$ cat config.mk
export PLATFORM = asap7
export DESIGN_NAME = step_distance_tracker_flat
export DESIGN_NICKNAME = d
export VERILOG_FILES = /design/src/rtl/step_distance_tracker_pkg.sv /design/src/rtl/step_distance_tracker_if.sv /design/src/rtl/step_distance_tracker_edge_sync.sv /design/src/rtl/step_distance_tracker.sv /design/src/flat_wrapper.sv
export SDC_FILE = /design/constraint.sdc
export NUM_CORES = 1
export LEC_CHECK = 0
export ABC_AREA = 1
export BUFFER_PORTS_ARGS = -buffer_cell BUFx2_ASAP7_75t_R
export CORE_UTILIZATION = 55
export CORNER = BC
export DETAILED_ROUTE_END_ITERATION = 16
export GPL_ROUTABILITY_DRIVEN = 0
export PLACE_DENSITY = 0.82
export SYNTH_ARGS = -nofsm -noshare
export SYNTH_HDL_FRONTEND = slang
export SYNTH_HIERARCHICAL = 1
export SYNTH_MINIMUM_KEEP_SIZE = 0
export SYNTH_SLANG_ARGS = --single-unit
$ cat constraint.sdc
# times in ps, capacitances in fF
create_clock -name clk100MHz -period 320 [get_ports clk100MHz]
set_input_delay 16 -clock clk100MHz [delete_from_list [all_inputs] [get_ports clk100MHz]]
set_output_delay 16 -clock clk100MHz [all_outputs]
set_load 10 [all_outputs]
$ cat src/rtl/step_distance_tracker_pkg.sv
// Shared constants, BCD digit type and BCD helper functions for the
// step/distance sensor counters. Imported by step_distance_tracker and its
// interface.
package fitbit_pkg;

  localparam int DEF_STEPS_PER_HALF = 2048;
  localparam int DEF_STEP_W         = 20;
  localparam int DEF_DIST_W         = 20;
  localparam int DEF_DIST_INC       = 5;
  localparam int DEF_BCD_DIGITS     = 6;

  typedef logic [3:0] bcd_digit_t;

  typedef struct packed {
    logic       carry;
    bcd_digit_t digit;
  } bcd_sum_t;

  // Single BCD digit add: a + b + cin, with a decimal carry out.
  function automatic bcd_sum_t bcd_add_const(input bcd_digit_t a,
                                             input bcd_digit_t b,
                                             input logic cin);
    logic [4:0] s;
    bcd_sum_t   r;
    s = {1'b0, a} + {1'b0, b} + {4'b0000, cin};
    if (s > 5'd9) begin
      r.carry = 1'b1;
      r.digit = s[3:0] - 4'd10;
    end else begin
      r.carry = 1'b0;
      r.digit = s[3:0];
    end
    return r;
  endfunction

  // Decimal digit number idx (0 = units) of a constant; elaboration-time only.
  function automatic bcd_digit_t const_digit(input int value, input int idx);
    int v;
    v = value;
    for (int k = 0; k < idx; k++) begin
      v = v / 10;
    end
    return bcd_digit_t'(v % 10);
  endfunction

endpackage

$ cat src/rtl/step_distance_tracker_if.sv
// Bus between the step/distance tracker and its consumer.
// Optional BCD readout is present only when DIST_BCD_EN is defined.
//
// Handshake: there is no valid/ready pair. X is a free-running raw level,
// run and clear are level controls sampled on every clk100MHz edge, and all
// outputs are registered and valid in every cycle after reset; half_tick is
// a single-cycle pulse that the consumer must sample every cycle.
interface step_distance_tracker_if
  import fitbit_pkg::*;
#(
  parameter int STEP_W = DEF_STEP_W,
  parameter int DIST_W = DEF_DIST_W
`ifdef DIST_BCD_EN
  , parameter int BCD_DIGITS = DEF_BCD_DIGITS
`endif
);

  logic              X;
  logic              run;
  logic              clear;
  logic [STEP_W-1:0] step_count;
  logic [DIST_W-1:0] distance_val;
  logic              half_tick;
  logic              overflow;
`ifdef DIST_BCD_EN
  logic [4*BCD_DIGITS-1:0] distance_bcd;
`endif

  // Sensor/controller side.
  modport master (
    output X, run, clear,
    input  step_count, distance_val, half_tick, overflow
`ifdef DIST_BCD_EN
    , input distance_bcd
`endif
  );

  // Tracker side.
  modport slave (
    input  X, run, clear,
    output step_count, distance_val, half_tick, overflow
`ifdef DIST_BCD_EN
    , output distance_bcd
`endif
  );

endinterface

$ cat src/rtl/step_distance_tracker_edge_sync.sv
// Two-flop synchroniser plus rising-edge detector for a raw sensor line.
// Reusable by any counter fed from an asynchronous pulse input.
module step_edge_sync (
  input  logic clk100MHz,
  input  logic reset,
  input  logic X,
  output logic step_edge
);

  logic r_s1;
  logic r_s2;
  logic r_prev;

  // Synchronise X and keep the previous synchronised sample for edge detection.
  always_ff @(posedge clk100MHz) begin
    if (!reset) begin
      r_s1   <= 1'b0;
      r_s2   <= 1'b0;
      r_prev <= 1'b0;
    end else begin
      r_s1   <= X;
      r_s2   <= r_s1;
      r_prev <= r_s2;
    end
  end

  assign step_edge = r_s2 & ~r_prev;

endmodule

$ cat src/rtl/step_distance_tracker.sv
// Step counter and incremental distance accumulator.
// Counts rising edges of the raw step line while run is high, adds DIST_INC
// to the distance every STEPS_PER_HALF steps, saturates with a sticky
// overflow flag and pulses half_tick on every distance increment.
// Optional macro DIST_BCD_EN adds a packed-BCD copy of the distance kept by
// in-place decimal addition.
module step_distance_tracker
  import fitbit_pkg::*;
#(
  parameter int STEPS_PER_HALF = DEF_STEPS_PER_HALF,
  parameter int STEP_W         = DEF_STEP_W,
  parameter int DIST_W         = DEF_DIST_W,
  parameter int DIST_INC       = DEF_DIST_INC
`ifdef DIST_BCD_EN
  , parameter int BCD_DIGITS   = DEF_BCD_DIGITS
`endif
) (
  input logic                    clk100MHz,
  input logic                    reset,
  step_distance_tracker_if.slave bus
);

  localparam int                HALF_W       = $clog2(STEPS_PER_HALF);
  localparam logic [HALF_W-1:0] HALF_LAST    = HALF_W'(STEPS_PER_HALF - 1);
  localparam logic [DIST_W:0]   DIST_INC_EXT = (DIST_W + 1)'(DIST_INC);
  localparam logic [DIST_W:0]   DIST_CEIL    = {1'b0, {DIST_W{1'b1}}};
  localparam logic [STEP_W-1:0] STEP_CEIL    = {STEP_W{1'b1}};

  logic [STEP_W-1:0] r_step;
  logic [DIST_W-1:0] r_dist;
  logic [HALF_W-1:0] r_half;
  logic              r_half_tick;
  logic              r_overflow;

  logic              w_step_edge;
  logic              w_accept;
  logic              w_wrap;
  logic [STEP_W-1:0] w_step_next;
  logic              w_step_hits_ceil;
  logic [HALF_W-1:0] w_half_next;
  logic [DIST_W:0]   w_dist_sum;
  logic              w_dist_hits_ceil;
  logic [DIST_W-1:0] w_dist_next;
  logic              w_bcd_hits_ceil;
  logic              w_overflow_set;

  step_edge_sync u_edge_sync (
    .clk100MHz (clk100MHz),
    .reset     (reset),
    .X         (bus.X),
    .step_edge (w_step_edge)
  );

  // A step coinciding with clear is dropped; the edge tracker keeps running
  // regardless of run so resuming with X already high adds nothing.
  assign w_accept = w_step_edge & bus.run & ~bus.clear;
  assign w_wrap   = w_accept & (r_half == HALF_LAST);

  assign w_step_next      = (r_step == STEP_CEIL) ? r_step : r_step + 1'b1;
  assign w_step_hits_ceil = (w_step_next == STEP_CEIL);
  assign w_half_next      = (r_half == HALF_LAST) ? '0 : r_half + 1'b1;

  // One extra bit on the sum makes the saturation compare free of wrap-around.
  // Overflow is raised as soon as a counter sits at its ceiling, including
  // the case where the add lands exactly on all-ones.
  assign w_dist_sum       = {1'b0, r_dist} + DIST_INC_EXT;
  assign w_dist_hits_ceil = (w_dist_sum >= DIST_CEIL);
  assign w_dist_next      = w_dist_hits_ceil ? {DIST_W{1'b1}} : w_dist_sum[DIST_W-1:0];

  assign w_overflow_set = w_accept &
                          (w_step_hits_ceil | (w_wrap & (w_dist_hits_ceil | w_bcd_hits_ceil)));

  // Step, half-unit and distance counters with clear below reset in priority.
  always_ff @(posedge clk100MHz) begin
    if (!reset) begin
      r_step      <= '0;
      r_dist      <= '0;
      r_half      <= '0;
      r_half_tick <= 1'b0;
      r_overflow  <= 1'b0;
    end else if (bus.clear) begin
      r_step      <= '0;
      r_dist      <= '0;
      r_half      <= '0;
      r_half_tick <= 1'b0;
      r_overflow  <= 1'b0;
    end else begin
      r_half_tick <= w_wrap;
      r_overflow  <= r_overflow | w_overflow_set;
      if (w_accept) begin
        r_step <= w_step_next;
        r_half <= w_half_next;
      end
      if (w_wrap) begin
        r_dist <= w_dist_next;
      end
    end
  end

`ifdef DIST_BCD_EN
  localparam logic [4*BCD_DIGITS-1:0] BCD_NINES = {BCD_DIGITS{4'h9}};

  logic [4*BCD_DIGITS-1:0] r_bcd;
  logic [4*BCD_DIGITS-1:0] w_bcd_sum;
  logic [4*BCD_DIGITS-1:0] w_bcd_next;
  logic [BCD_DIGITS:0]     w_bcd_carry;

  assign w_bcd_carry[0] = 1'b0;

  // Ripple decimal add of the constant increment, digit by digit.
  for (genvar g = 0; g < BCD_DIGITS; g++) begin : g_bcd_digit
    localparam bcd_digit_t INC_DIGIT = const_digit(DIST_INC, g);
    bcd_sum_t w_digit_sum;
    assign w_digit_sum          = bcd_add_const(r_bcd[4*g +: 4], INC_DIGIT, w_bcd_carry[g]);
    assign w_bcd_sum[4*g +: 4]  = w_digit_sum.digit;
    assign w_bcd_carry[g+1]     = w_digit_sum.carry;
  end

  // BCD saturates on its own ceiling, independent of the binary distance.
  assign w_bcd_hits_ceil = w_bcd_carry[BCD_DIGITS] | (w_bcd_sum == BCD_NINES);
  assign w_bcd_next      = w_bcd_hits_ceil ? BCD_NINES : w_bcd_sum;

  // BCD distance follows the binary distance on every half-unit wrap.
  always_ff @(posedge clk100MHz) begin
    if (!reset) begin
      r_bcd <= '0;
    end else if (bus.clear) begin
      r_bcd <= '0;
    end else if (w_wrap) begin
      r_bcd <= w_bcd_next;
    end
  end

  assign bus.distance_bcd = r_bcd;
`else
  assign w_bcd_hits_ceil = 1'b0;
`endif

  assign bus.step_count   = r_step;
  assign bus.distance_val = r_dist;
  assign bus.half_tick    = r_half_tick;
  assign bus.overflow     = r_overflow;

endmodule

$ cat src/flat_wrapper.sv
// flat-port wrapper written by rule: the top's interface ports become plain ports
module step_distance_tracker_flat import fitbit_pkg::*;
#(
  parameter int STEPS_PER_HALF = DEF_STEPS_PER_HALF,
  parameter int STEP_W         = DEF_STEP_W,
  parameter int DIST_W         = DEF_DIST_W,
  parameter int DIST_INC       = DEF_DIST_INC

)
  (clk100MHz, reset, bus_X, bus_run, bus_clear, bus_step_count, bus_distance_val, bus_half_tick, bus_overflow);
  step_distance_tracker_if #(.STEP_W(STEP_W), .DIST_W(DIST_W)) bus_i ();
  input logic clk100MHz;
  input logic reset;
  input wire logic [$bits(bus_i.X)-1:0] bus_X;
  input wire logic [$bits(bus_i.run)-1:0] bus_run;
  input wire logic [$bits(bus_i.clear)-1:0] bus_clear;
  output wire logic [$bits(bus_i.step_count)-1:0] bus_step_count;
  output wire logic [$bits(bus_i.distance_val)-1:0] bus_distance_val;
  output wire logic [$bits(bus_i.half_tick)-1:0] bus_half_tick;
  output wire logic [$bits(bus_i.overflow)-1:0] bus_overflow;
  assign bus_i.X = bus_X;
  assign bus_i.run = bus_run;
  assign bus_i.clear = bus_clear;
  assign bus_step_count = bus_i.step_count;
  assign bus_distance_val = bus_i.distance_val;
  assign bus_half_tick = bus_i.half_tick;
  assign bus_overflow = bus_i.overflow;
  step_distance_tracker #(.STEPS_PER_HALF(STEPS_PER_HALF), .STEP_W(STEP_W), .DIST_W(DIST_W), .DIST_INC(DIST_INC)) u_core (.clk100MHz(clk100MHz), .reset(reset), .bus(bus_i));
endmodule
# Word level (Yosys, flattened, before mapping)
# Cells that the tools add are included.
# classes
n_addsub,3
n_bitwise,11
n_eq_ne,3
reduce_logical,1
magnitude_cmp,1
n_mux,3
# ops
cell,n
"20-bit == test, second input constant",2
20-bit two-way mux,2
"20-bit by 3-bit adder with 21-bit output, second input constant",1
"21-bit by 20-bit greater-or-equal comparator with 1-bit output, second input constant",1
"20-bit by 1-bit adder with 20-bit output, second input constant",1
"11-bit by 1-bit adder with 11-bit output, second input constant",1
"11-bit == test, second input constant",1
11-bit two-way mux,1
1-bit AND,6
1-bit NOT,3
1-bit bitwise OR,2
2-bit OR reduction,1
# totals
output_inout_bits,42
elab_cells,30
ff_bits,56

# Depth between registers and ports, before layout
# Gate-level depths: netlist (run 1).
# depth
ltp_word,9
depth_mapped,13
mapped_depth_nobuf,12

# Cells and area by module
# Netlist (run 1), hierarchy kept.
# by_module_without_submodules
mod,n_inst,area_per_inst_um2,cells_per_inst,seq_area_each_um2
step_distance_tracker,1,52.721,440,15.455
step_edge_sync,1,1.531,9,0.875

# Worst setup path before layout (run 1)
# No wires, ideal clock.
# synth_timing
path_type,reg-to-reg
startpoint,register u_core.r_step[7] (netlist: u_core/bus.step_count[7])
endpoint,register u_core.r_overflow (netlist: u_core/bus.overflow)
slack_ps,43.4
arrival_ps,265.0
path_buffers,0
path_stages_with_launch,12
period_less_slack_ps,276.6
path_cell_list,DFFHQNx1 INVx1 NAND3x1 NOR2x1 NAND2x1 NOR2x1 NOR2x1 NAND2x1 XOR2x2 NOR2x1 NAND3x1 AOI21x1
# synth_via
elab_chain_len,6
# synth_lines
element,line,text
"start, declared",step_distance_tracker.sv:29,logic [STEP_W-1:0] r_step;
"start signal, assigned",step_distance_tracker.sv:91,r_step <= w_step_next;
20-bit by 1-bit adder with 20-bit output or 20-bit == test (tied branches),step_distance_tracker.sv:59,assign w_step_next = (r_step == STEP_CEIL) ? r_step : r_step + 1'b1;
20-bit two-way mux (*),step_distance_tracker.sv:59,
20-bit == test (*),step_distance_tracker.sv:60,assign w_step_hits_ceil = (w_step_next == STEP_CEIL);
1-bit bitwise OR (*),step_distance_tracker.sv:71,(w_step_hits_ceil | (w_wrap & (w_dist_hits_ceil | w_bcd_hits_ceil)));
1-bit AND (*),step_distance_tracker.sv:70,assign w_overflow_set = w_accept &
1-bit bitwise OR (*),step_distance_tracker.sv:89,r_overflow <= r_overflow | w_overflow_set;
"end signal, assigned",step_distance_tracker.sv:89,
"end, declared",step_distance_tracker.sv:33,logic r_overflow;
# Mark *: on every way between the ends. The rest lies on a longest branch, timed or not.
# A chain may end at the register's enable or synchronous reset.

# Final worst setup path (run 1)
# layout_timing
startpoint,register u_core.u_edge_sync.r_s2
endpoint,register u_core.r_dist[5] (netlist: u_core/bus.distance_val[5])
# layout_via
elab_chain_len,4
# layout_lines
element,line,text
"start, declared",step_distance_tracker_edge_sync.sv:11,logic r_s2;
"start signal, assigned",step_distance_tracker_edge_sync.sv:22,r_s2 <= r_s1;
1-bit AND,step_distance_tracker_edge_sync.sv:27,assign step_edge = r_s2 & ~r_prev;
net u_core.w_step_edge,step_distance_tracker.sv:35,logic w_step_edge;
1-bit AND (2 in series),step_distance_tracker.sv:56,assign w_accept = w_step_edge & bus.run & ~bus.clear;
1-bit AND,step_distance_tracker.sv:57,assign w_wrap = w_accept & (r_half == HALF_LAST);
"end signal, assigned",step_distance_tracker.sv:95,r_dist <= w_dist_next;
"end, declared",step_distance_tracker.sv:30,logic [DIST_W-1:0] r_dist;
# The timed path passes the listed nets, and every way through them passes these cells.

==> results of run 1 <==
area by class of cell:
class | instances | share of cell area
multi-input combinational | 302 | 0.549
timing repair buffer | 60 | 0.0752
sequential | 56 | 0.271
inverter | 73 | 0.0554
clock buffer | 5 | 0.00605
tap | 72 | 0.0348
clock inverter | 3 | 0.00871
sequential cells by signal, summed over array words and instances (netlist names):
register and cells:
u_core/u_edge_sync/r_s2 1, u_core/bus.step_count 20, u_core/bus.overflow 1, u_core/u_edge_sync/r_s1 1, u_core/bus.distance_val 20, u_core/bus.half_tick 1, u_core/r_half 11, u_core/u_edge_sync/r_prev 1
where the power goes:
group          switching [µW]  internal (µW)
registers                1.40            264
logic                    14.0           7.06
clock network            95.8           31.6
worst max-delay path by stage:
stage / cells after the start / from / endpoint / slack, ps
after global routing: 10 / u_core/u_edge_sync/r_s2 / u_core/bus.distance_val[5] / 19
final: 10 / u_core/u_edge_sync/r_s2 / u_core/bus.distance_val[5] / 30
after detailed placement: 9 / u_core/u_edge_sync/r_s2 / u_core/r_half[10] / 38
after floorplan: 11 / u_core/bus.step_count[7] / u_core/bus.overflow / 43
after global placement: 9 / u_core/u_edge_sync/r_s2 / u_core/r_half[10] / 45
after CTS: 10 / u_core/u_edge_sync/r_s2 / u_core/bus.distance_val[6] / 32
metal layers:
layer / vias up / global-route usage / routed length [µm]
M1: 1542 / - / -
M2: 1993 / 0.185 / 365
M3: 139 / 0.186 / 489
M4: 26 / 0.0244 / 70
M5: 0 / 0.0203 / 23
M6: 0 / 0 / 0
M7: - / 0 / 0
cells in the mapped netlist (3+ instances only):
library cell          count  share of area
AOI211x1_ASAP7_75t_R      5          0.016
AND4x1_ASAP7_75t_R        3         0.0056
DFFHQNx1_ASAP7_75t_R     56           0.30
OAI21x1_ASAP7_75t_R      43          0.092
AND2x4_ASAP7_75t_R        3         0.0081
BUFx2_ASAP7_75t_R        13          0.017
XOR2x2_ASAP7_75t_R       15          0.044
NAND2x1_ASAP7_75t_R      38          0.061
AO21x1_ASAP7_75t_R       18          0.029
AND3x1_ASAP7_75t_R       14          0.023
NAND2x2_ASAP7_75t_R       3         0.0081
AND2x2_ASAP7_75t_R       18          0.029
NOR2x1_ASAP7_75t_R       52          0.084
OR4x1_ASAP7_75t_R         6          0.011
OA211x2_ASAP7_75t_R       3         0.0064
NOR3x1_ASAP7_75t_R        6          0.018
AOI21x1_ASAP7_75t_R      36          0.077
INVx1_ASAP7_75t_R        67          0.054
INVx2_ASAP7_75t_R         4         0.0043
OA21x2_ASAP7_75t_R       15          0.028
NAND3x1_ASAP7_75t_R      17          0.050
NOR2x2_ASAP7_75t_R        5          0.013
worst max-delay path, cell delays in order, from the launching register on:
cell and delay, ps:
DFFHQNx1_ASAP7_75t_R 52, NOR2x1_ASAP7_75t_R 17, NAND2x2_ASAP7_75t_R 19, NOR3x1_ASAP7_75t_R 23, NAND3x1_ASAP7_75t_R 27, NOR3x1_ASAP7_75t_R 23
NAND3x1_ASAP7_75t_R 26, NOR3x1_ASAP7_75t_R 26, NAND3x1_ASAP7_75t_R 40, NAND2x1_ASAP7_75t_R 14, AOI21x1_ASAP7_75t_R 10
kinds of logic after synthesis:
group,Yosys count
simple gates,167
compound gates,120
buf+inv,91
flops,56
xor+xnor,15
what timing repair did:
item	in CTS	in global routing
endpoints found under the setup margin	0	0
hold buffers	7	0
endpoints found under the hold margin	5	0
metrics by stage:
| step | setup slack [ps] | hold slack [ps] |
|---|---|---|
| after floorplan | 43.4 | 14.8 |
| after global placement | 45.3 | 29.4 |
| after detailed placement | 38.4 | 29.5 |
| after CTS | 32.3 | 3.27 |
| after global routing | 19.2 | 3.08 |
| final | 30.3 | 5.82 |
==> results by group, run 1 <==
Detailed routing
  – Post-DR wirelength/cell: 1.66 µm
  – Detailed-route wire length: 949 µm
  – Routed via count divided by cell count: 6.48
  – # DRC: 0
  – DRT antenna net count: 0
  – Number of DRC violations after detailed-routing iteration 0: 67
  – Number of detailed-routing iterations run before antenna repair: 2
  – Routed vias: 3,700

Place
  – Cells after DPL: 556
  – Post-Place Cell Area: 58.9 µm²
  – Sum of net half-perimeters after detailed placement: 728 µm
  – Port Buffer Count: 46

Critical path
  – Length in cells of the worst reg-to-reg path: 10
  – Register-to-Register Setup Slack: 30 ps
  – Endpoint of the worst register-to-register path: u_core/bus.distance_val[5]
  – Type of the worst setup path: reg -> reg
  – Element type at the critical path start: flip-flop
  – Reg2reg start: u_core/u_edge_sync/r_s2
  – Worst Path Required: 355 ps
  – Arrival time of data at the critical path endpoint: 325 ps
  – Kind of end point of the critical path: flip-flop
  – Peak fanout along the critical path: 8

GRT
  – First-pass GRT wire length: 1.59 mm
  – Pin count of the biggest net entering global routing: 23
  – Global-route total usage across every layer: 0.0860
  – GRT overflow: 0
  – Vias in the first global route: 3,622

Hold path
  – Cell depth of the worst min-delay path: 4
  – Worst Hold Class: in -> reg
  – Capture endpoint of the worst hold path: u_core/u_edge_sync/r_s1
  – Hold path startpoint: reset

Clock tree
  – Clock-pin transition on the worst setup and hold timing paths: 39 ps
  – Sinks on Clock Net: 56
  – TritonCTS clock tree: done
  – Number of clock buffers inserted by TritonCTS: 5
  – Post-CTS setup-driven buffer insertion count: 0
  – H-tree depth: 2
  – Count of instances resized after the clock tree is built: 0
  – Buffer cell driving the clock tree root: BUFx2_ASAP7_75t_R
  – Number of buffers on the longest clock path: 2
  – Clock latency reported for the late side of the worst-skew pair: 47 ps

Final layout
  – Diode insertion count for antenna repair: 0
  – Register Area: 16.3 µm²
  – Growth of design area from synthesis to finish: 11.1%
  – Footprint of the multi-input gates: 33.1 µm²
  – Post-route non-filler standard cell count: 571
  – Layout cell share with drive strength beyond 1: 0.273
  – Leading cell type in the layout, fill and taps excluded: INVx1_ASAP7_75t_R
  – Share of the core filled with cells: 0.627
  – Fill cell instance count of the final layout: 527
  – Final #Nets: 503
  – Final std cell area, no fill: 60.3 µm²
  – Most frequent cells in the layout: INVx1_ASAP7_75t_R, BUFx2_ASAP7_75t_R, DFFHQNx1_ASAP7_75t_R

Logic synthesis
  – Area share of fa/ha/maj cells after synthesis: 0
  – Post-Syn Area: 54.3 µm²
  – Predominant post-synthesis flop cell: DFFHQNx1_ASAP7_75t_R
  – Share of async-settable or async-resettable flops after synthesis: 0
  – Post-synthesis share of cell area spent on and, or, nand and nor gates: 0.316
  – Synth Warn #: 34
  – Count of unique library cells instantiated by Yosys: 28
  – Number of register bits inferred by synthesis: 56
  – Syn_area_per_cell: 0.121 µm²
  – Gate Count Post-Synth: 449
  – Xor/xnor share of the synthesized area: 0.0443
  – Sequential cell area fraction in the yosys report: 0.301
  – Syn nets: 454
  – Combinational family with the most area after synthesis: simple AND/OR/NAND/NOR gates
  – Fraction of the mapped netlist area in compound gates: 0.250

Status
  – Result of the run: complete, no violations

STA
  – Number of failing setup endpoints in the final timing report: 0
  – Final Hold Fails: 0
  – Summed negative setup slack over all endpoints: 0 ps
  – Max Clk Rate: 3450 MHz
  – Transition time of the tightest slew-check pin: 115 ps
  – Clock tree skew after final layout: 5.21 ps
  – Worst slew margin relative to its limit: 0.640
  – Pins over their slew limit: 0
  – Setup repair after global routing missed its margin: false
  – Minimum clock period after layout: 290 ps
  – Crit share post-route: 0.905

Floorplan
  – Width of the chip: 11.9 µm
  – Site row count: 36
  – Top Ports: 47
  – Die outline height: 11.9 µm
  – Floorplan die area: 142 µm²
  – Initial Util: 0.565
  – Core Area: 96.1 µm²

Power and ir drop
  – Max rail drop VDD: 2900 µV
  – Design Power: 414 µW
  – P_leak: 0.0369 µW
  – PwrDens: 6870 nW/µm²

Flow run
  – Max-capacitance violation count: 0
Power figures use the tool's default switching activity.
==> inputs of run 2 (changes only) <==
- BUFFER_PORTS_ARGS: -buffer_cell BUFx2_ASAP7_75t_R -> -buffer_cell BUFx3_ASAP7_75t_R
- CORE_UTILIZATION: 55 -> 59
- GPL_ROUTABILITY_DRIVEN: 0 -> unset
- PLACE_DENSITY: 0.82 -> 0.87
==> run 2 against run 1 <==
Wire length grew 0.11%; maximum frequency decreased by 2.1%; combinational power is 4% higher; power grew 8.2%; global-route usage is 0.26 points higher; count of clock-buffer cells in the layout grew 2; die area is 5.7% lower; largest power group unchanged; via count rose by 0.97%; final area rose by 0.92%; critical endpoint is now u_core/bus.distance_val[15].
==> results by group, run 2 (synthesis results as in run 1) <==
Status
  – Result of the run: complete, no violations

Power and ir drop
  – Logic pwr share: 0.049 (-0.002)
  – Max rail drop VDD: 2390 µV (-18%)
  – P_leak: 0.0385 µW (+4.5%)
  – PwrDens: 7360 nW/µm² (+7.2%)
  – Sw Share: 0.236 (-0.0329)
  – P_sw: 106 µW (-5.1%)
  – Internal Pwr Total: 342 µW (+13%)
  – Proportion of power drawn by flip-flops and latches: 0.593 (-0.048)
  – Share of total power in the clock network: 0.358 (+0.050)

GRT
  – Vias in the first global route: 3,649 (+0.75%)
  – First-pass GRT wire length: 1.61 mm (+0.94%)
  – GRT overflow: 0 (unchanged)
  – Global-route total usage across every layer: 0.0886 (+0.00259)
  – Pin count of the biggest net entering global routing: 28 (+22%)

Final layout
  – Final #Nets: 502 (-0.20%)
  – Layout cell share with drive strength beyond 1: 0.271 (-0.00146)
  – Diode insertion count for antenna repair: 0 (unchanged)
  – Share of the core filled with cells: 0.673 (+0.0459)
  – Most frequent cells in the layout: INVx1_ASAP7_75t_R, DFFHQNx1_ASAP7_75t_R, BUFx3_ASAP7_75t_R, NOR2x1_ASAP7_75t_R, OAI21x1_ASAP7_75t_R
  – Growth of design area from synthesis to finish: 12.1%
  – Final std cell area, no fill: 60.8 µm² (+0.92%)
  – Fill cell instance count of the final layout: 505 (-4.2%)
  – Leading cell type in the layout, fill and taps excluded: INVx1_ASAP7_75t_R

STA
  – Number of failing setup endpoints in the final timing report: 0 (unchanged)
  – Summed negative setup slack over all endpoints: 0 ps (unchanged)
  – Pins over their slew limit: 0 (unchanged)
  – Minimum clock period after layout: 296 ps (+6.27 ps)
  – Crit share post-route: 0.925 (+0.0196)
  – Max Clk Rate: 3380 MHz (-2.1%)
  – Final hold slack: 4.08 ps (-1.73 ps)
  – Clock tree skew after final layout: 4.51 ps (-0.704 ps)
  – Worst slew margin relative to its limit: 0.587 (-0.0530)
  – Setup repair after global routing missed its margin: false
  – Transition time of the tightest slew-check pin: 132 ps (+17.0 ps)
  – Final Hold Fails: 0 (unchanged)

Clock tree
  – Number of clock buffers inserted by TritonCTS: 5 (unchanged)
  – Sinks on Clock Net: 56 (unchanged)
  – Clock-pin transition on the worst setup and hold timing paths: 38 ps (about the same)
  – Clock latency reported for the late side of the worst-skew pair: 45 ps (-2 ps)
  – H-tree depth: 2 (unchanged)
  – Buffer cell driving the clock tree root: BUFx2_ASAP7_75t_R
  – TritonCTS clock tree: done
  – Number of buffers on the longest clock path: 2 (unchanged)
  – Post-CTS setup-driven buffer insertion count: 0 (unchanged)

Critical path
  – Reg2reg start: u_core/u_edge_sync/r_s2
  – Worst setup path endpoint: u_core/bus.distance_val[15]
  – Endpoint of the worst register-to-register path: u_core/bus.distance_val[15]
  – Worst Path Required: 354 ps (about the same)
  – Critical Path Start: u_core/u_edge_sync/r_s2
  – Register-to-Register Setup Slack: 24 ps (-6 ps)
  – Kind of end point of the critical path: flip-flop
  – Type of the worst setup path: reg -> reg
  – Arrival time of data at the critical path endpoint: 330 ps (+5 ps)
  – Length in cells of the worst reg-to-reg path: 10 (unchanged)
  – Peak fanout along the critical path: 8 (unchanged)
  – Element type at the critical path start: flip-flop

Floorplan
  – Top Ports: 47 (unchanged)
  – Width of the chip: 11.6 µm (-2.9%)
  – Site row count: 35 (-2.8%)
  – Initial Util: 0.601 (+0.0358)
  – Die outline height: 11.6 µm (-2.9%)
  – Core Area: 90.3 µm² (-6.0%)
  – Floorplan die area: 134 µm² (-5.7%)

Detailed routing
  – Length of routed M3 wiring: 485 µm (-0.82%)
  – Routed via count divided by cell count: 6.58 (+1.5%)
  – Number of DRC violations after detailed-routing iteration 0: 60 (-10%)
  – Detailed-route wire length: 950 µm (+0.11%)
  – Wl on M2: 382 µm (+4.7%)
  – Routed length on M4: 61 µm (-13%)
  – Post-DR wirelength/cell: 1.67 µm (+0.63%)
  – Number of detailed-routing iterations run before antenna repair: 3 (+1)
  – Routed vias: 3,736 (+0.97%)
  – # DRC: 0 (unchanged)
  – DRT antenna net count: 0 (unchanged)

Place
  – Sum of net half-perimeters after detailed placement: 725 µm (-0.45%)
  – Placer Congestion: 0.546
  – Port Buffer Count: 46 (unchanged)
  – Post-Place Cell Area: 59.3 µm² (+0.79%)

Hold path
  – Worst Hold Class: in -> reg
  – Hold path startpoint: reset
  – Cell depth of the worst min-delay path: 4 (unchanged)

Flow run
  – Max-capacitance violation count: 0 (unchanged)
==> run 2: metal layers <==
layer,track usage,vias to the layer above,share of wire
M3,0.187,162,0.51
M2,0.200,2010,0.40
M5,0.0191,0,0.022
M1,-,1540,-
M4,0.0232,24,0.064
M6,0,0,0
M7,0,-,0
==> run 2: worst min path at each step <==
stage / end / slack (ps)
after detailed placement: u_core/u_edge_sync/r_s1 / 29
after global routing: u_core/u_edge_sync/r_s1 / 2
after global placement: u_core/u_edge_sync/r_s1 / 28
final: u_core/u_edge_sync/r_s1 / 4
after CTS: u_core/u_edge_sync/r_s1 / 4
after floorplan: u_core/u_edge_sync/r_prev / 15
==> run 2: area by class of cell <==
class                      count  area, µm²  area share
clock inverter                 1      0.102     0.00168
inverter                      73       3.34      0.0549
timing repair buffer          59       5.06      0.0832
multi-input combinational    302       33.1       0.544
sequential                    56       16.3       0.269
clock buffer                   7      0.875      0.0144
tap                           70       2.04      0.0336
==> run 2: timing repair <==
action	in CTS	in global routing
gates resized for setup	0	0
hold buffers	7	0
endpoints found under the hold margin	4	0
==> run 2: critical path: stages, from the launching register on <==
cell	delay, ps
DFFHQNx1_ASAP7_75t_R	51
NOR2x1_ASAP7_75t_R	17
NAND2x2_ASAP7_75t_R	19
NOR3x1_ASAP7_75t_R	23
NAND3x1_ASAP7_75t_R	27
NOR3x1_ASAP7_75t_R	23
NAND3x1_ASAP7_75t_R	26
NOR3x1_ASAP7_75t_R	26
NAND3x1_ASAP7_75t_R	42
NAND2x1_ASAP7_75t_R	14
AOI21x1_ASAP7_75t_R	10
==> run 2: through the flow <==
stage / power [µW] / worst slack, ps / cells
global placement: 295 / 37.3 / 553
detailed placement: 296 / 32.2 / 553
floorplan: 291 / 43.4 / 449
finish: 448 / 24.0 / 568
CTS: 449 / 25.7 / 568
global route: 457 / 9.15 / 568
==> run 2: power groups by stage <==
stage	logic, µW	clock network (µW)	registers [µW]
after floorplan	15.9	0	275
after global placement	20.1	0	275
after detailed placement	20.3	0	275
after CTS	22.0	162	265
after global routing	22.9	168	266
final	22.0	160	265
==> inputs of run 3 (changes only) <==
- ABC_AREA: 1 -> unset
- CORE_UTILIZATION: 59 -> 58
- PLACE_DENSITY: 0.87 -> 0.91
==> run 3 against run 2 <==
Maximum frequency rose by 3.9%; count of clock-buffer cells in the layout is the same; worst setup slack improved by 11 ps; combinational power shrank 24%; largest cell class unchanged; largest power group unchanged.
==> results by group, run 3 <==
Critical path
  – List of cells traversed by the critical path: OR4x1, OR5x1, OR5x1, OR2x2, INVx2, NAND2x1, OA221x2
  – Length in cells of the worst reg-to-reg path: 7 (-3)
  – Crit-path most repeated cell: OR5x1_ASAP7_75t_R
  – Arrival time of data at the critical path endpoint: 327 ps (-3 ps)
  – Peak fanout along the critical path: 16 (+8)
  – Top cell family by delay on the critical path: simple AND/OR/NAND/NOR gates
  – Worst Path Required: 362 ps (+8 ps)
  – Element type at the critical path start: flip-flop
  – Critical Path Stages: 7 (-3)
  – Reg2reg start: u_core/r_half[0]
  – Critical-path top delay cell: DFFHQNx1_ASAP7_75t_R
  – Kind of end point of the critical path: flip-flop
  – Type of the worst setup path: reg -> reg
  – Register-to-Register Setup Slack: 35 ps (+11 ps)
  – Buffering stage count on the worst path with inverters included: 1 (+1)
  – Endpoint of the worst register-to-register path: u_core/bus.distance_val[5]
  – Slowest cell delay on critical path: 53 ps (+2 ps)

Logic synthesis
  – Synth Warn #: 34 (unchanged)
  – Syn nets: 361 (-20%)
  – Number of register bits inferred by synthesis: 56 (unchanged)
  – Syn_area_per_cell: 0.126 µm² (+4.4%)
  – Predominant post-synthesis flop cell: DFFHQNx1_ASAP7_75t_R
  – Cell types occupying the most area after synthesis: DFFHQNx1_ASAP7_75t_R, OR3x1_ASAP7_75t_R, OR4x1_ASAP7_75t_R
  – Commonest cells in the synthesized netlist: DFFHQNx1_ASAP7_75t_R, INVx1_ASAP7_75t_R, OR3x1_ASAP7_75t_R
  – Gate Count Post-Synth: 356 (-21%)
  – Most area-hungry cell type in the Yosys netlist: DFFHQNx1_ASAP7_75t_R
  – Count of unique library cells instantiated by Yosys: 29 (+3.6%)
  – Most frequent cell after synthesis: DFFHQNx1_ASAP7_75t_R
  – Area share of the largest cell type after synthesis: 0.364 (+0.0625)
  – Post-Syn Area: 44.9 µm² (-17%)
  – Share of async-settable or async-resettable flops after synthesis: 0 (unchanged)
  – Sequential cell area fraction in the yosys report: 0.364 (+0.0625)

GRT
  – GRT overflow: 0 (unchanged)
  – Global-route total usage across every layer: 0.0899 (+0.00133)
  – GR Layer Usage M3: 0.181 (-0.00588)
  – M4 demand-to-capacity share in global routing: 0.0253 (+0.00213)
  – First-pass GRT wire length: 1.36 mm (-15%)
  – Vias in the first global route: 3,065 (-16%)
  – Pin count of the biggest net entering global routing: 37 (+32%)
  – Routing layer with the top usage in global route: M2
  – GR Layer Usage M2: 0.201 (+0.00151)

Clock tree
  – TritonCTS clock tree: done
  – Number of buffers on the longest clock path: 2 (unchanged)
  – Clock latency reported for the late side of the worst-skew pair: 44 ps (about the same)
  – Buffer cell driving the clock tree root: BUFx2_ASAP7_75t_R
  – H-tree depth: 2 (unchanged)
  – Post-CTS setup-driven buffer insertion count: 0 (unchanged)
  – Number of clock buffers inserted by TritonCTS: 5 (unchanged)
  – Sinks on Clock Net: 56 (unchanged)
  – Clock-pin transition on the worst setup and hold timing paths: 32 ps (-6 ps)

Place
  – Cells after DPL: 449 (-19%)
  – Placer Congestion: 0.572 (+4.7%)
  – Sum of net half-perimeters after detailed placement: 609 µm (-16%)
  – Port Buffer Count: 46 (unchanged)
  – Pre-CTS setup slack: 35.5 ps (+3.33 ps)

STA
  – Setup repair after global routing missed its margin: false
  – Worst slew margin relative to its limit: 0.551 (-0.0361)
  – Minimum clock period after layout: 285 ps (-11.2 ps)
  – Pins over their slew limit: 0 (unchanged)
  – Final hold slack: 9.03 ps (+4.95 ps)
  – Crit share post-route: 0.890 (-0.0349)
  – Max Clk Rate: 3510 MHz (+3.9%)
  – Final Hold Fails: 0 (unchanged)
  – Summed negative setup slack over all endpoints: 0 ps (unchanged)
  – Clock tree skew after final layout: 4.56 ps (+0.0552 ps)
  – Worst Setup Slack, final: 35.2 ps (+11.2 ps)
  – Transition time of the tightest slew-check pin: 144 ps (+11.6 ps)
  – Number of failing setup endpoints in the final timing report: 0 (unchanged)

Power and ir drop
  – P_leak: 0.0316 µW (-18%)
  – PwrDens: 8060 nW/µm² (+9.4%)
  – Design Power: 409 µW (-8.8%)
  – Max rail drop VDD: 2410 µV (+1.0%)

Floorplan
  – Site row count: 32 (-8.6%)
  – Top Ports: 47 (unchanged)
  – Floorplan die area: 117 µm² (-13%)
  – Core Area: 75.6 µm² (-16%)
  – Die outline height: 10.8 µm (-6.8%)
  – Initial Util: 0.594 (-0.00632)
  – Width of the chip: 10.8 µm (-6.8%)

Hold path
  – Hold path startpoint: reset
  – Capture endpoint of the worst hold path: u_core/u_edge_sync/r_s1
  – Cell depth of the worst min-delay path: 4 (unchanged)
  – Worst Hold Class: in -> reg

Final layout
  – Leading cell type in the layout, fill and taps excluded: DFFHQNx1_ASAP7_75t_R
  – Post-route non-filler standard cell count: 463 (-18%)
  – Diode insertion count for antenna repair: 0 (unchanged)
  – Growth of design area from synthesis to finish: 12.9%
  – Most frequent cells in the layout: DFFHQNx1_ASAP7_75t_R, BUFx3_ASAP7_75t_R, INVx1_ASAP7_75t_R
  – Final #Nets: 404 (-20%)
  – Layout cell share with drive strength beyond 1: 0.318 (+0.0472)

Flow run
  – Max-capacitance violation count: 0 (unchanged)

Detailed routing
  – Number of DRC violations after detailed-routing iteration 0: 119 (+98%)
  – Routed vias: 3,358 (-10%)
  – DRT antenna net count: 0 (unchanged)
  – # DRC: 0 (unchanged)
  – Post-DR wirelength/cell: 1.77 µm (+5.6%)
  – Number of detailed-routing iterations run before antenna repair: 3 (unchanged)
  – Detailed-route wire length: 818 µm (-14%)
  – Routed via count divided by cell count: 7.25 (+10%)

Status
  – Result of the run: complete, no violations
## run 3: cell count changes after synthesis, sizes merged, moves of 9 or more
cell / previous run / this run
AND2: 21 / 10
NAND2: 41 / 18
AOI21: 36 / 9
NAND3: 17 / 2
AOI221: 0 / 9
OR5: 1 / 11
OR4: 6 / 21
NOR2: 57 / 15
OA211: 3 / 14
OAI21: 43 / 15
OR2: 0 / 14
XOR2: 15 / 1
OR3: 0 / 31
INV: 73 / 50
## run 3: layout make-up
class,count,area (µm²)
clock buffers,7,0.671
fillers,408,24.9
inverters,50,2.22
multi-input cells,231,24.9
flip-flops and latches,56,16.3
well taps,64,1.87
repair buffers,55,4.71
## run 3: routing by layer
layer / wire [µm] / share of wire
M2: 295 / 0.36
M5: 31 / 0.038
M3: 404 / 0.49
M6: 0 / 0
M4: 86 / 0.11
M7: 0 / 0
## run 3: logic make-up after synthesis
group / count (synthesis) / synth area share
compound gates: 78 / 0.214
xor+xnor: 9 / 0.0321
buf+inv: 69 / 0.0818
flops: 56 / 0.364
simple gates: 144 / 0.308
## run 3: power breakdown
| group | switching [µW] | leakage [µW] | internal [µW] |
|---|---|---|---|
| Clock | 81.1 | 0.000489 | 46.7 |
| Combinational | 10.6 | 0.0219 | 6.05 |
| Sequential | 0.814 | 0.00923 | 263 |
## run 3: worst reg2reg max path: cells and delay by family (launching register included)
| kind | cells | stage delay (ps) |
|---|---|---|
| AOI/OAI and AO/OA | 1 | 32 |
| buffers and inverters | 1 | 23 |
| DFF | 1 | 53 |
| and+or+nand+nor | 5 | 177 |
## run 3: what timing repair did
| item | 4_1_cts | 5_1_grt |
|---|---|---|
| resized for setup | 0 | 0 |
| hold buffers | 7 | 0 |
| endpoints found under the hold margin | 5 | 0 |
## run 3: worst max-delay path by stage
stage          slack (ps)                       start                          to
2_1_floorplan          57  u_core/bus.distance_val[0]  u_core/bus.distance_val[3]
3_3_place_gp           40            u_core/r_half[0]  u_core/bus.distance_val[3]
3_5_place_dp           35            u_core/r_half[0]  u_core/bus.distance_val[3]
4_1_cts                38            u_core/r_half[0]  u_core/bus.distance_val[5]
5_1_grt                29            u_core/r_half[0]  u_core/bus.distance_val[5]
6_report               35            u_core/r_half[0]  u_core/bus.distance_val[5]
## run 3: stage by stage
stage | area (µm²) | utilization
after detailed placement | 49.5 | 0.655
after CTS | 50.7 | 0.671
after floorplan | 44.9 | -
after global placement | 49.5 | 0.655
after global routing | 50.7 | 0.671
final | 50.7 | 0.671
